==> src/rtl/ucdp_clk_pkg.sv <==
// ----------------------------------------------------------------------------
// ucdp_clk_pkg
// Shared types and limits for the ucdp clock-primitive family.
//   state_e   : handshake/run state of the divider FSM (IDLE, RUN, ACK)
//   fsm_t     : state plus the independent "output clock running" flag
//   MAX_WIDTH : largest supported divisor field width
//   width_ok  : legality check for a divisor width parameter
// ----------------------------------------------------------------------------
package ucdp_clk_pkg;

    localparam int unsigned MAX_WIDTH = 16;

    typedef enum logic [1:0] {
        ST_IDLE = 2'd0,
        ST_RUN  = 2'd1,
        ST_ACK  = 2'd2
    } state_e;

    // The ACK state says nothing about whether the divided clock is toggling,
    // so the run flag is carried alongside and decides where ACK returns to.
    typedef struct packed {
        state_e state;
        logic   run;
    } fsm_t;

    function automatic logic width_ok(input int width);
        return (width >= 1) && (width <= int'(MAX_WIDTH));
    endfunction

endpackage

==> src/rtl/ucdp_clk_div_cnt.sv <==
// ----------------------------------------------------------------------------
// ucdp_clk_div_cnt
// Phase counter of the integer clock divider. Counts 0..div_i while running;
// each output phase therefore lasts div_i+1 source cycles.
// Ports:
//   clk_i      : source clock
//   rst_an_i   : asynchronous reset, active-low
//   run_i      : counter active (divided clock running); held at 0 otherwise
//   phase_i    : current level of the divided clock
//   div_i      : active divisor (registered copy owned by the top)
//   tc_o       : terminal count, phase ends on the next edge
//   boundary_o : terminal count in the low phase, next edge would be rising
// ----------------------------------------------------------------------------
module ucdp_clk_div_cnt
    import ucdp_clk_pkg::*;
#(
    parameter int WIDTH = 4
) (
    input  logic             clk_i,
    input  logic             rst_an_i,
    input  logic             run_i,
    input  logic             phase_i,
    input  logic [WIDTH-1:0] div_i,
    output logic             tc_o,
    output logic             boundary_o
);

    if (!width_ok(WIDTH)) begin : g_width_err
        $error("ucdp_clk_div_cnt: WIDTH must be in 1..%0d", MAX_WIDTH);
    end

    logic [WIDTH-1:0] cnt_q;

    // Terminal count only matters while running; an idle divider has no phase.
    always_comb begin
        tc_o       = run_i && (cnt_q == div_i);
        boundary_o = tc_o && !phase_i;
    end

    // Wrap at terminal count and park at zero while idle, so a restart always
    // begins with a full-length high phase.
    always_ff @(posedge clk_i or negedge rst_an_i) begin
        if (!rst_an_i) begin
            cnt_q <= '0;
        end else if (!run_i || tc_o) begin
            cnt_q <= '0;
        end else begin
            cnt_q <= cnt_q + 1'b1;
        end
    end

endmodule

==> src/rtl/ucdp_clk_div.sv <==
// ----------------------------------------------------------------------------
// ucdp_clk_div
// Glitch-free integer clock divider with a registered 50% duty output.
// Output period is 2*(div+1) source cycles. Start/stop on en_i happens only at
// period boundaries so no runt pulses are produced; divisor updates use a
// 4-phase req/ack handshake and take effect at the next rising output edge.
// Parameters:
//   WIDTH   : divisor field width, 1..16
//   DIV_RST : divisor loaded at reset, must be < 2**WIDTH
// Ports:
//   clk_i    : source clock
//   rst_an_i : asynchronous reset, active-low
//   en_i     : run enable, level-sensitive
//   div_i    : requested divisor, stable while req_i is high
//   req_i    : ratio-update request
//   ack_o    : ratio-update acknowledge
//   busy_o   : divided clock running
//   tick_o   : one-cycle pulse in the first high cycle of clk_o
//   clk_o    : divided clock, straight from a flop
// Optional build macro:
//   UCDP_CLK_DIV_CHECK_EN (together with SIM) adds simulation-only checkers
//   for a corrupt source clock and for div_i changing during a request.
// ----------------------------------------------------------------------------
module ucdp_clk_div
    import ucdp_clk_pkg::*;
#(
    parameter int WIDTH   = 4,
    parameter int DIV_RST = 0
) (
    input  logic             clk_i,
    input  logic             rst_an_i,
    input  logic             en_i,
    input  logic [WIDTH-1:0] div_i,
    input  logic             req_i,
    output logic             ack_o,
    output logic             busy_o,
    output logic             tick_o,
    output logic             clk_o
);

    fsm_t             fsm_q;
    logic [WIDTH-1:0] div_q;
    logic             tc;
    logic             boundary;
    logic             run_nxt;
    logic             load;

    ucdp_clk_div_cnt #(
        .WIDTH (WIDTH)
    ) u_cnt (
        .clk_i      (clk_i),
        .rst_an_i   (rst_an_i),
        .run_i      (fsm_q.run),
        .phase_i    (clk_o),
        .div_i      (div_q),
        .tc_o       (tc),
        .boundary_o (boundary)
    );

    // The run decision and the divisor load are independent: a stop and a
    // load can coincide at one boundary. A load is accepted immediately when
    // idle, otherwise only at a boundary so the new ratio starts on a rising
    // edge. While ACK is held, further requests are ignored.
    always_comb begin
        run_nxt = fsm_q.run;
        if (!fsm_q.run && en_i) begin
            run_nxt = 1'b1;
        end else if (boundary && !en_i) begin
            run_nxt = 1'b0;
        end
        load = (fsm_q.state != ST_ACK) && req_i && (!fsm_q.run || boundary);
    end

    // Divided clock generation and handshake FSM; every output is a flop.
    always_ff @(posedge clk_i or negedge rst_an_i) begin
        if (!rst_an_i) begin
            fsm_q.state <= ST_IDLE;
            fsm_q.run   <= 1'b0;
            div_q       <= WIDTH'(DIV_RST);
            clk_o       <= 1'b0;
            tick_o      <= 1'b0;
            ack_o       <= 1'b0;
            busy_o      <= 1'b0;
        end else begin
            fsm_q.run <= run_nxt;
            busy_o    <= run_nxt;
            tick_o    <= 1'b0;

            if (!fsm_q.run) begin
                if (en_i) begin
                    clk_o  <= 1'b1;
                    tick_o <= 1'b1;
                end
            end else if (tc) begin
                if (clk_o) begin
                    clk_o <= 1'b0;
                end else if (en_i) begin
                    clk_o  <= 1'b1;
                    tick_o <= 1'b1;
                end
            end

            if (load) begin
                div_q       <= div_i;
                fsm_q.state <= ST_ACK;
                ack_o       <= 1'b1;
            end else if ((fsm_q.state == ST_ACK) && req_i) begin
                ack_o <= 1'b1;
            end else begin
                fsm_q.state <= run_nxt ? ST_RUN : ST_IDLE;
                ack_o       <= 1'b0;
            end
        end
    end

`ifdef UCDP_CLK_DIV_CHECK_EN
`ifdef SIM
    // Simulation-only: report a source clock going X/Z once it has been seen
    // toggling cleanly, once per episode.
    logic seen_zero     = 1'b0;
    logic seen_one      = 1'b0;
    logic corrupt_noted = 1'b0;

    always @(clk_i) begin
        if (clk_i === 1'b0) begin
            seen_zero     = 1'b1;
            corrupt_noted = 1'b0;
        end else if (clk_i === 1'b1) begin
            seen_one      = 1'b1;
            corrupt_noted = 1'b0;
        end else if (seen_zero && seen_one && !corrupt_noted) begin
            $display("SIMERROR: Corrupt Clock");
            corrupt_noted = 1'b1;
        end
    end

    // Simulation-only: the divisor must not move while a request waits for
    // its acknowledge.
    logic [WIDTH-1:0] div_prev = '0;
    logic             req_prev = 1'b0;

    always @(posedge clk_i) begin
        if (req_i && req_prev && !ack_o && (div_i !== div_prev)) begin
            $display("SIMERROR: div_i unstable");
        end
        div_prev <= div_i;
        req_prev <= req_i;
    end
`endif
`else
    // No checkers in the default build.
`endif

endmodule

==> config.mk <==
export PLATFORM = asap7
export DESIGN_NAME = ucdp_clk_div
export DESIGN_NICKNAME = d
export VERILOG_FILES = /design/src/rtl/ucdp_clk_pkg.sv /design/src/rtl/ucdp_clk_div_cnt.sv /design/src/rtl/ucdp_clk_div.sv
export SDC_FILE = /design/constraint.sdc
export NUM_CORES = 1
export LEC_CHECK = 0
export ABC_AREA = 1
export BUFFER_PORTS_ARGS = -buffer_cell BUFx2_ASAP7_75t_R
export CAP_MARGIN = 20
export CELL_PAD_IN_SITES_DETAIL_PLACEMENT = 1
export CELL_PAD_IN_SITES_GLOBAL_PLACEMENT = 2
export CORE_MARGIN = 3
export CORE_UTILIZATION = 38
export CORNER = TC
export CTS_CLUSTER_SIZE = 25
export DETAILED_ROUTE_END_ITERATION = 6
export GPL_ROUTABILITY_DRIVEN = 0
export HOLD_SLACK_MARGIN = 6.0
export PLACE_DENSITY = 0.83
export SYNTH_ARGS = -nofsm -noshare
export SYNTH_HDL_FRONTEND = slang
export SYNTH_SLANG_ARGS = --single-unit
==> constraint.sdc <==
# times in ps, capacitances in fF
create_clock -name clk_i -period 270 [get_ports clk_i]
set_input_delay 40.5 -clock clk_i [delete_from_list [all_inputs] [get_ports clk_i]]
set_output_delay 40.5 -clock clk_i [all_outputs]
set_load 0.5 [all_outputs]
==> Word-level counts from Yosys, hierarchy flattened <==
Cells that the tools add are included.
{ "word_totals": {"input_bits": 8, "wordCells": 42, "regBits": 14, "output_inout_bits": 4} }
{ "classes": {"mux": 15, "add_sub_neg": 1, "n_eq_ne": 5, "n_reduce_logical": 14} }
{ "ops": {"columns": ["operator", "n"], "rows": [
  ["2-to-1 mux 1 bit", 12],
  ["logical AND 1 bit", 7],
  ["adder 4 x 1 -> 4 bit, second input constant", 1],
  ["== test 4 bit", 1],
  ["2-to-1 mux 2 bit", 2],
  ["2-to-1 mux 4 bit", 1],
  ["!= test 2 bit, second input constant", 2],
  ["logical NOT 1 bit", 3],
  ["== test 2 bit, second input constant", 1],
  ["logical OR 1 bit", 2],
  ["!= test 2 x 1 -> 1 bit, second input constant", 1],
  ["AND reduction 2 bit", 1],
  ["nonzero test 2 bit", 1]
]} }

==> Longest topological paths before layout <==
Gate-level depths: netlist of run 1.
{ "logic_depth": {"ltp_word": 9, "mapped_depth": 6, "ltp_nobuf": 6} }

==> Modules after synthesis <==
A second synthesis of run 1 with hierarchy kept.
{ "unflattened": {"cells_unflattened": 84, "area_unflattened_um2": 11.854} }
{ "modules_own_cells": {"columns": ["module", "n_inst", "cells_each", "area_per_inst_um2"], "rows": [
  ["ucdp_clk_div", 1, 51, 7.100],
  ["ucdp_clk_div_cnt", 1, 33, 4.753]
]} }

==> Worst setup path before layout of run 1 <==
No wires, ideal clock.
{ "synth_path": {"kind": "register -> register", "startpoint": "reg u_cnt.cnt_q[0]", "endpoint": "reg div_q[0]", "setup_slack_ps": 35.4, "t_arrival_ps": 211.4, "required_ps": 246.8, "path_buffers": 0, "stages_incl_launch_ff": 7, "path_cell_list": "DFFASRHQNx1 -> XOR2x1 -> NOR2x2 -> NAND2x2 -> AOI21x1 -> NAND3x1 -> NAND2x1"} }
{ "synth_via": {"elab_chain_len": 5} }
{ "synth_lines": {"columns": ["item", "line", "rtl"], "rows": [
  ["start: declaration", "ucdp_clk_div_cnt.sv:32", "logic [WIDTH-1:0] cnt_q;"],
  ["start signal: assignment", "ucdp_clk_div_cnt.sv:48", "cnt_q <= cnt_q + 1'b1;"],
  ["== test 4 bit", "ucdp_clk_div_cnt.sv:36", "tc_o = run_i && (cnt_q == div_i);"],
  ["logical AND 1 bit", "ucdp_clk_div_cnt.sv:36", null],
  ["logical AND 1 bit", "ucdp_clk_div_cnt.sv:37", "boundary_o = tc_o && !phase_i;"],
  ["logical OR 1 bit", "ucdp_clk_div.sv:71", "load = (fsm_q.state != ST_ACK) && req_i && (!fsm_q.run || boundary);"],
  ["logical AND 1 bit", "ucdp_clk_div.sv:71", null],
  ["end signal: assignment", "ucdp_clk_div.sv:79", "div_q <= WIDTH'(DIV_RST);"],
  ["end signal: assignment", "ucdp_clk_div.sv:104", "div_q <= div_i;"],
  ["end: declaration", "ucdp_clk_div.sv:42", "logic [WIDTH-1:0] div_q;"]
]} }
Every way passes these cells.
A chain may end at the register's enable or synchronous reset.

==> Worst setup path in the final report of run 1 <==
{ "layout_path": {"startpoint": "reg u_cnt.cnt_q[0]", "endpoint": "reg div_q[2]"} }
The elaborated chain is that of the path after synthesis.

==> qor.txt, run 1 <==
Actual slew at the worst max-slew pin: 87.4 ps
Routed length on M4: 21 um
# Post-CTS Setup Buffers: 0
Synth unique cells: 19
Final design area excluding fillers: 14.6 sq um
Average size of a mapped cell: 0.151 sq um
WHS: 12.3 ps
Non-filler instance count after layout: 144
Placed cell count: 139
Nets: 115
Hold WC Path Type: in -> async
Max-Cap Viols: 0
First-pass GRT wire length: 325 um
Async set-reset flop share out of synthesis: 100%
Top-count cell post-synth: DFFASRHQNx1
Num ports: 12
Final wirelength: 203 um
Post-placement worst setup slack: 16.5 ps
DRT Pass-1 Iters: 2
Final setup fails: 0
Die Y: 11.6 um
Die area: 134 sq um
CP Max Fanout: 8
Crit path required time: 296 ps
Wirelength per Cell: 1.41 um
Post-synth top flop: DFFASRHQNx1
Post-route ant nets: 0
Initial core utilization: 41.6%
Share of cells above drive strength 1: 22.6%
Die W: 11.6 um
Yosys reg bits: 14
Area leader, netlist: DFFASRHQNx1
Core Region: 28.3 sq um
RSZ-0062 raised after global routing: no
Slew HR: 72.7%
Final core utilization: 51.8%
Sequential area share after synthesis: 45.2%
Fill count: 204
Main area contributors after synthesis: DFFASRHQNx1, NAND2x1, XNOR2x1
Worst Setup Path Type: reg -> reg
Site row count: 19
Mapped Cells: 78
Routed length on M3: 94 um
M2 WL: 75 um
Drc violations: 0
DRT iter0 DRCs: 22
Clk slew on worst S/H paths: 27 ps
Cts bufs inserted: 3
Port bufs: 11
Post-synth top cells: DFFASRHQNx1, INVx1, NAND2x1
H-tree Lvls: 1
Max-slew violation count: 0
Tcrit/Tclk final: 94.2%
Clk buf depth: 2
Multi-input gate area: 5.76 sq um
Type of origin of the critical path: register
TNS Setup: 0 ps
DP Area: 14.2 sq um
Fmax: 3930 MHz
GRT Overall Usage: 1.95%
Period minus WS final: 254 ps
Pwr Total: 361 uW
# diodes: 0
PD cells: 24700 nW/um^2
Vias per inst: 4.68
Crit path arrival time: 280 ps
Crit. End Element: register
Root Buffer: BUFx2
Clock Skew: 3.09 ps
Pleak: 8.56 nW
Vias in the first global route: 676
Maximum vdd drop: 8.39 mV
Outcome: finished clean
Area grow syn2layout: 24.4%
Largest net degree at the start of global routing: 15
Vias: 674
Clock latency at the later pin of the worst-skew pair: 43 ps
Total of warnings raised by yosys: 1
CTS tree: built
GRT Residual Overflow: 0
Fin worst setup slack: 15.6 ps
Clock Sinks: 14
Reg area: 5.31 sq um
Syn Std Cell Area: 11.8 sq um
Synth top area share: 45.2%
DP Wirelength: 171 um
Final Hold Viols: 0
==> report_power, final <==
| group | switching, mW | internal [mW] |
|---|---|---|
| Clock | 0.0205 | 0.0238 |
| Combinational | 0.0982 | 0.0876 |
| Sequential | 0.0363 | 0.0945 |
==> cells by family (layout without fill, tap and decap cells) <==
family | count (synthesis) | in the layout | synth area share, %
AO/OA/AOI/OAI | 12 | 12 | 10.9
XOR/XNOR | 9 | 9 | 13.3
buffers and inverters | 14 | 29 | 5.46
flip-flops | 14 | 14 | 45.2
other | 1 | 14 | 0.372
AND/OR/NAND/NOR | 28 | 28 | 24.8
==> final cells by class <==
type	instances	area share (%)
Tie cell	14	4.19
Sequential cell	14	36.3
Clock buffer	4	2.69
Inverter	13	3.89
Timing Repair Buffer	12	5.98
Tap cell	38	7.58
Multi-Input combinational cell	49	39.4
==> layer usage <==
metal  GRT usage, %  vias up  part of all wire, %
M6                0        0                    0
M4             1.12        8                   10
M7                0        -                    0
M5             1.33        0                  5.9
M3             3.44       22                   46
M2             3.75      377                   37
M1                -      267                    -
==> repair_timing <==
item,4_1_cts,5_1_grt
hold buffers,1,0
gates resized for setup,0,0
endpoints found under the setup margin,0,0
hold endpoints to repair,14,0
==> cells in the final DEF (no fill, tap or decap), drive strengths merged <==
cell	Yosys	final
NOR2	8	8
BUF	1	16
OAI21	4	4
XNOR2	5	5
AOI21	3	3
AND3	4	4
XOR2	4	4
DFFASRHQN	14	14
OA21	2	2
AND2	1	1
AO21	3	3
OR2	1	1
NAND2	10	10
TIEHI	1	14
NAND3	4	4
INV	13	13
==> path summary, 6_finish.rpt <==
kind / from / to / depth (start not counted) / slack [ps]
setup / recovery: u_cnt.cnt_q[0] / div_q[2] / 6 / 16
hold / removal: rst_an_i / clk_o / 2 / 12
setup reg to reg: u_cnt.cnt_q[0] / div_q[2] / 6 / 16
hold reg to reg: div_q[1] / div_q[1] / 3 / 85
max in group asynchronous: rst_an_i / u_cnt.cnt_q[2] / 2 / 238
min in group clk_i: div_i[1] / div_q[1] / 3 / 17
==> critical path, stage by stage (launching register included) <==
cell	delay (ps)
DFFASRHQNx1	87
XOR2x1	40
NOR2x2	16
NAND2x2	12
AOI21x1	44
NAND3x1	20
NAND2x1	14
==> sequential cells by signal, indices dropped and copies added (netlist names) <==
register and flops:
u_cnt.cnt_q 4, clk_o 1, div_q 4, fsm_q 3
ack_o 1, tick_o 1
No activity file was read; power rests on OpenSTA's default activity.
==> inputs of run 2 (changes only) <==
- CORE_MARGIN: 3 -> 1
- SLEW_MARGIN: unset -> 20
==> qor.txt, run 2 (same netlist as run 1, synthesis figures left out) <==
Crit-path max cell delay: 86 ps (was 87 ps)
Final wirelength: 178 um (was 203 um)
RSZ-0062 raised after global routing: no (unchanged)
Final setup fails: 0 (unchanged)
Delay-heaviest family, CP: flip-flops (unchanged)
Clock latency at the later pin of the worst-skew pair: 41 ps (was 43 ps)
Worst r2r dst: div_q[2] (unchanged)
Most frequent cells in the layout: BUFx2, DFFASRHQNx1, TIEHIx1 (unchanged)
Port bufs: 11 (unchanged)
Die Y: 7.56 um (was 11.6 um)
Crit path required time: 295 ps (was 296 ps)
Root Buffer: BUFx2 (unchanged)
Post-CTS sizing: 0 (unchanged)
M3 usage: 8.63% (was 3.44%)
Vias in the first global route: 726 (was 676)
Max-Cap Viols: 0 (unchanged)
Cts bufs inserted: 3 (unchanged)
Commonest non-fill, non-tap cell in the layout: BUFx2 (unchanged)
CP Max Fanout: 8 (unchanged)
Site row count: 20 (was 19)
Die W: 7.56 um (was 11.6 um)
Top Registers: div_q (4), u_cnt.cnt_q (4), fsm_q (3) (unchanged)
Area grow syn2layout: 23.5% (was 24.4%)
Maximum vdd drop: 9.88 mV (was 8.39 mV)
Max-slew violation count: 0 (unchanged)
Fin worst setup slack: 20.5 ps (was 15.6 ps)
GRT Overall Usage: 4.40% (was 1.95%)
TNS Setup: 0 ps (unchanged)
Slew HR: 72.7% (about the same)
# diodes: 0 (unchanged)
CTS tree: built (unchanged)
R2R Setup Slk: 20 ps (was 16 ps)
Actual slew at the worst max-slew pin: 87.4 ps (about the same)
CP max stage cell: DFFASRHQNx1 (unchanged)
Share of cells above drive strength 1: 21.9% (was 22.6%)
GRT busiest layer: M2 (unchanged)
Vias per inst: 4.80 (was 4.68)
Drc violations: 0 (unchanged)
Hold WC Path Type: in -> async (unchanged)
Post-route ant nets: 0 (unchanged)
Num ports: 12 (unchanged)
Crit path arrival time: 274 ps (was 280 ps)
Largest net degree at the start of global routing: 15 (unchanged)
Final Hold Viols: 0 (unchanged)
GRT Residual Overflow: 0 (unchanged)
DP Wirelength: 148 um (was 171 um)
Tcrit/Tclk final: 92.4% (was 94.2%)
R2R Path Start: u_cnt.cnt_q[0] (unchanged)
Post-placement worst setup slack: 18.7 ps (was 16.5 ps)
Period minus WS final: 250 ps (was 254 ps)
Pwr Total: 347 uW (was 361 uW)
Clk slew on worst S/H paths: 24 ps (was 27 ps)
Core Region: 29.7 sq um (was 28.3 sq um)
Pleak: 8.32 nW (was 8.56 nW)
First-pass GRT wire length: 306 um (was 325 um)
Clk buf depth: 2 (unchanged)
Die area: 57.2 sq um (was 134 sq um)
Buf/Inv on CP: 0 (unchanged)
DRT iter0 DRCs: 3 (was 22)
DRT Pass-1 Iters: 2 (unchanged)
Vias: 696 (was 674)
Clock Sinks: 14 (unchanged)
CP Cell Sequence: XOR2x1 > NOR2x2 > NAND2x2 > AOI21x1 > NAND3x1 > NAND2x1 (unchanged)
GR Util M4: 1.57% (was 1.12%)
M2 Resource Use GR: 8.84% (was 3.75%)
Crit. End Element: register (unchanged)
Nets: 115 (unchanged)
Wirelength per Cell: 1.23 um (was 1.41 um)
R2R cell count: 6 (unchanged)
Clock Skew: 2.66 ps (was 3.09 ps)
Fmax: 4010 MHz (was 3930 MHz)
Type of origin of the critical path: register (unchanged)
H-tree Lvls: 1 (unchanged)
Worst Setup Path Type: reg -> reg (unchanged)
Outcome: finished clean (unchanged)
Initial core utilization: 39.5% (was 41.6%)
PD cells: 23900 nW/um^2 (was 24700 nW/um^2)
[run 2: cell count changes in the layout (fill, tap and decap cells not counted), sizes merged]
cell | previous run | this run
BUF | 16 | 15
[run 2: report_power, final]
group | internal, mW | switching, mW
Combinational | 0.0876 | 0.0984
Sequential | 0.0945 | 0.0360
Clock | 0.0115 | 0.0184
Total | 0.194 | 0.153
[run 2: area by class of cell]
type,count,area [sq um]
clock buffers,3,0.219
fillers,197,15.2
inverters,13,0.569
multi-input cells,49,5.76
flip-flops and latches,14,5.31
well taps,40,1.17
tie cells,14,0.612
repair buffers,12,0.875
[run 2: per-stage QoR]
step / util (%) / cell area, sq um / hold WS (ps) / std cells
2_1_floorplan: - / 12.3 / 19.3 / 91
3_3_place_gp: 47.8 / 14.2 / 49.0 / 141
3_5_place_dp: 47.8 / 14.2 / 49.1 / 141
4_1_cts: 48.8 / 14.5 / 13.8 / 145
5_1_grt: 48.8 / 14.5 / 14.4 / 145
6_report: 48.8 / 14.5 / 14.3 / 145
[run 2: worst max path at each step]
stage,end,start,cells after the start
after floorplan,div_q[0],u_cnt.cnt_q[0],6
after global placement,div_q[1],u_cnt.cnt_q[0],6
after detailed placement,div_q[1],u_cnt.cnt_q[0],6
after CTS,div_q[2],u_cnt.cnt_q[0],6
after global routing,div_q[0],u_cnt.cnt_q[2],6
final,div_q[2],u_cnt.cnt_q[0],6
[run 2: routing by layer]
metal / part of all wire [%] / wire (um)
M2: 37 / 66
M3: 50 / 89
M4: 6.2 / 11
M5: 6.2 / 11
M6: 0 / 0
M7: 0 / 0
[run 2: what timing repair did]
action	CTS	global route
hold buffers	1	0
setup buffers	0	0
endpoints found under the hold margin	14	0
[run 2: worst register-to-register path: stages, from the launching register on]
cell and delay [ps]:
DFFASRHQNx1 86, XOR2x1 41, NOR2x2 16, NAND2x2 12
AOI21x1 44, NAND3x1 20, NAND2x1 14
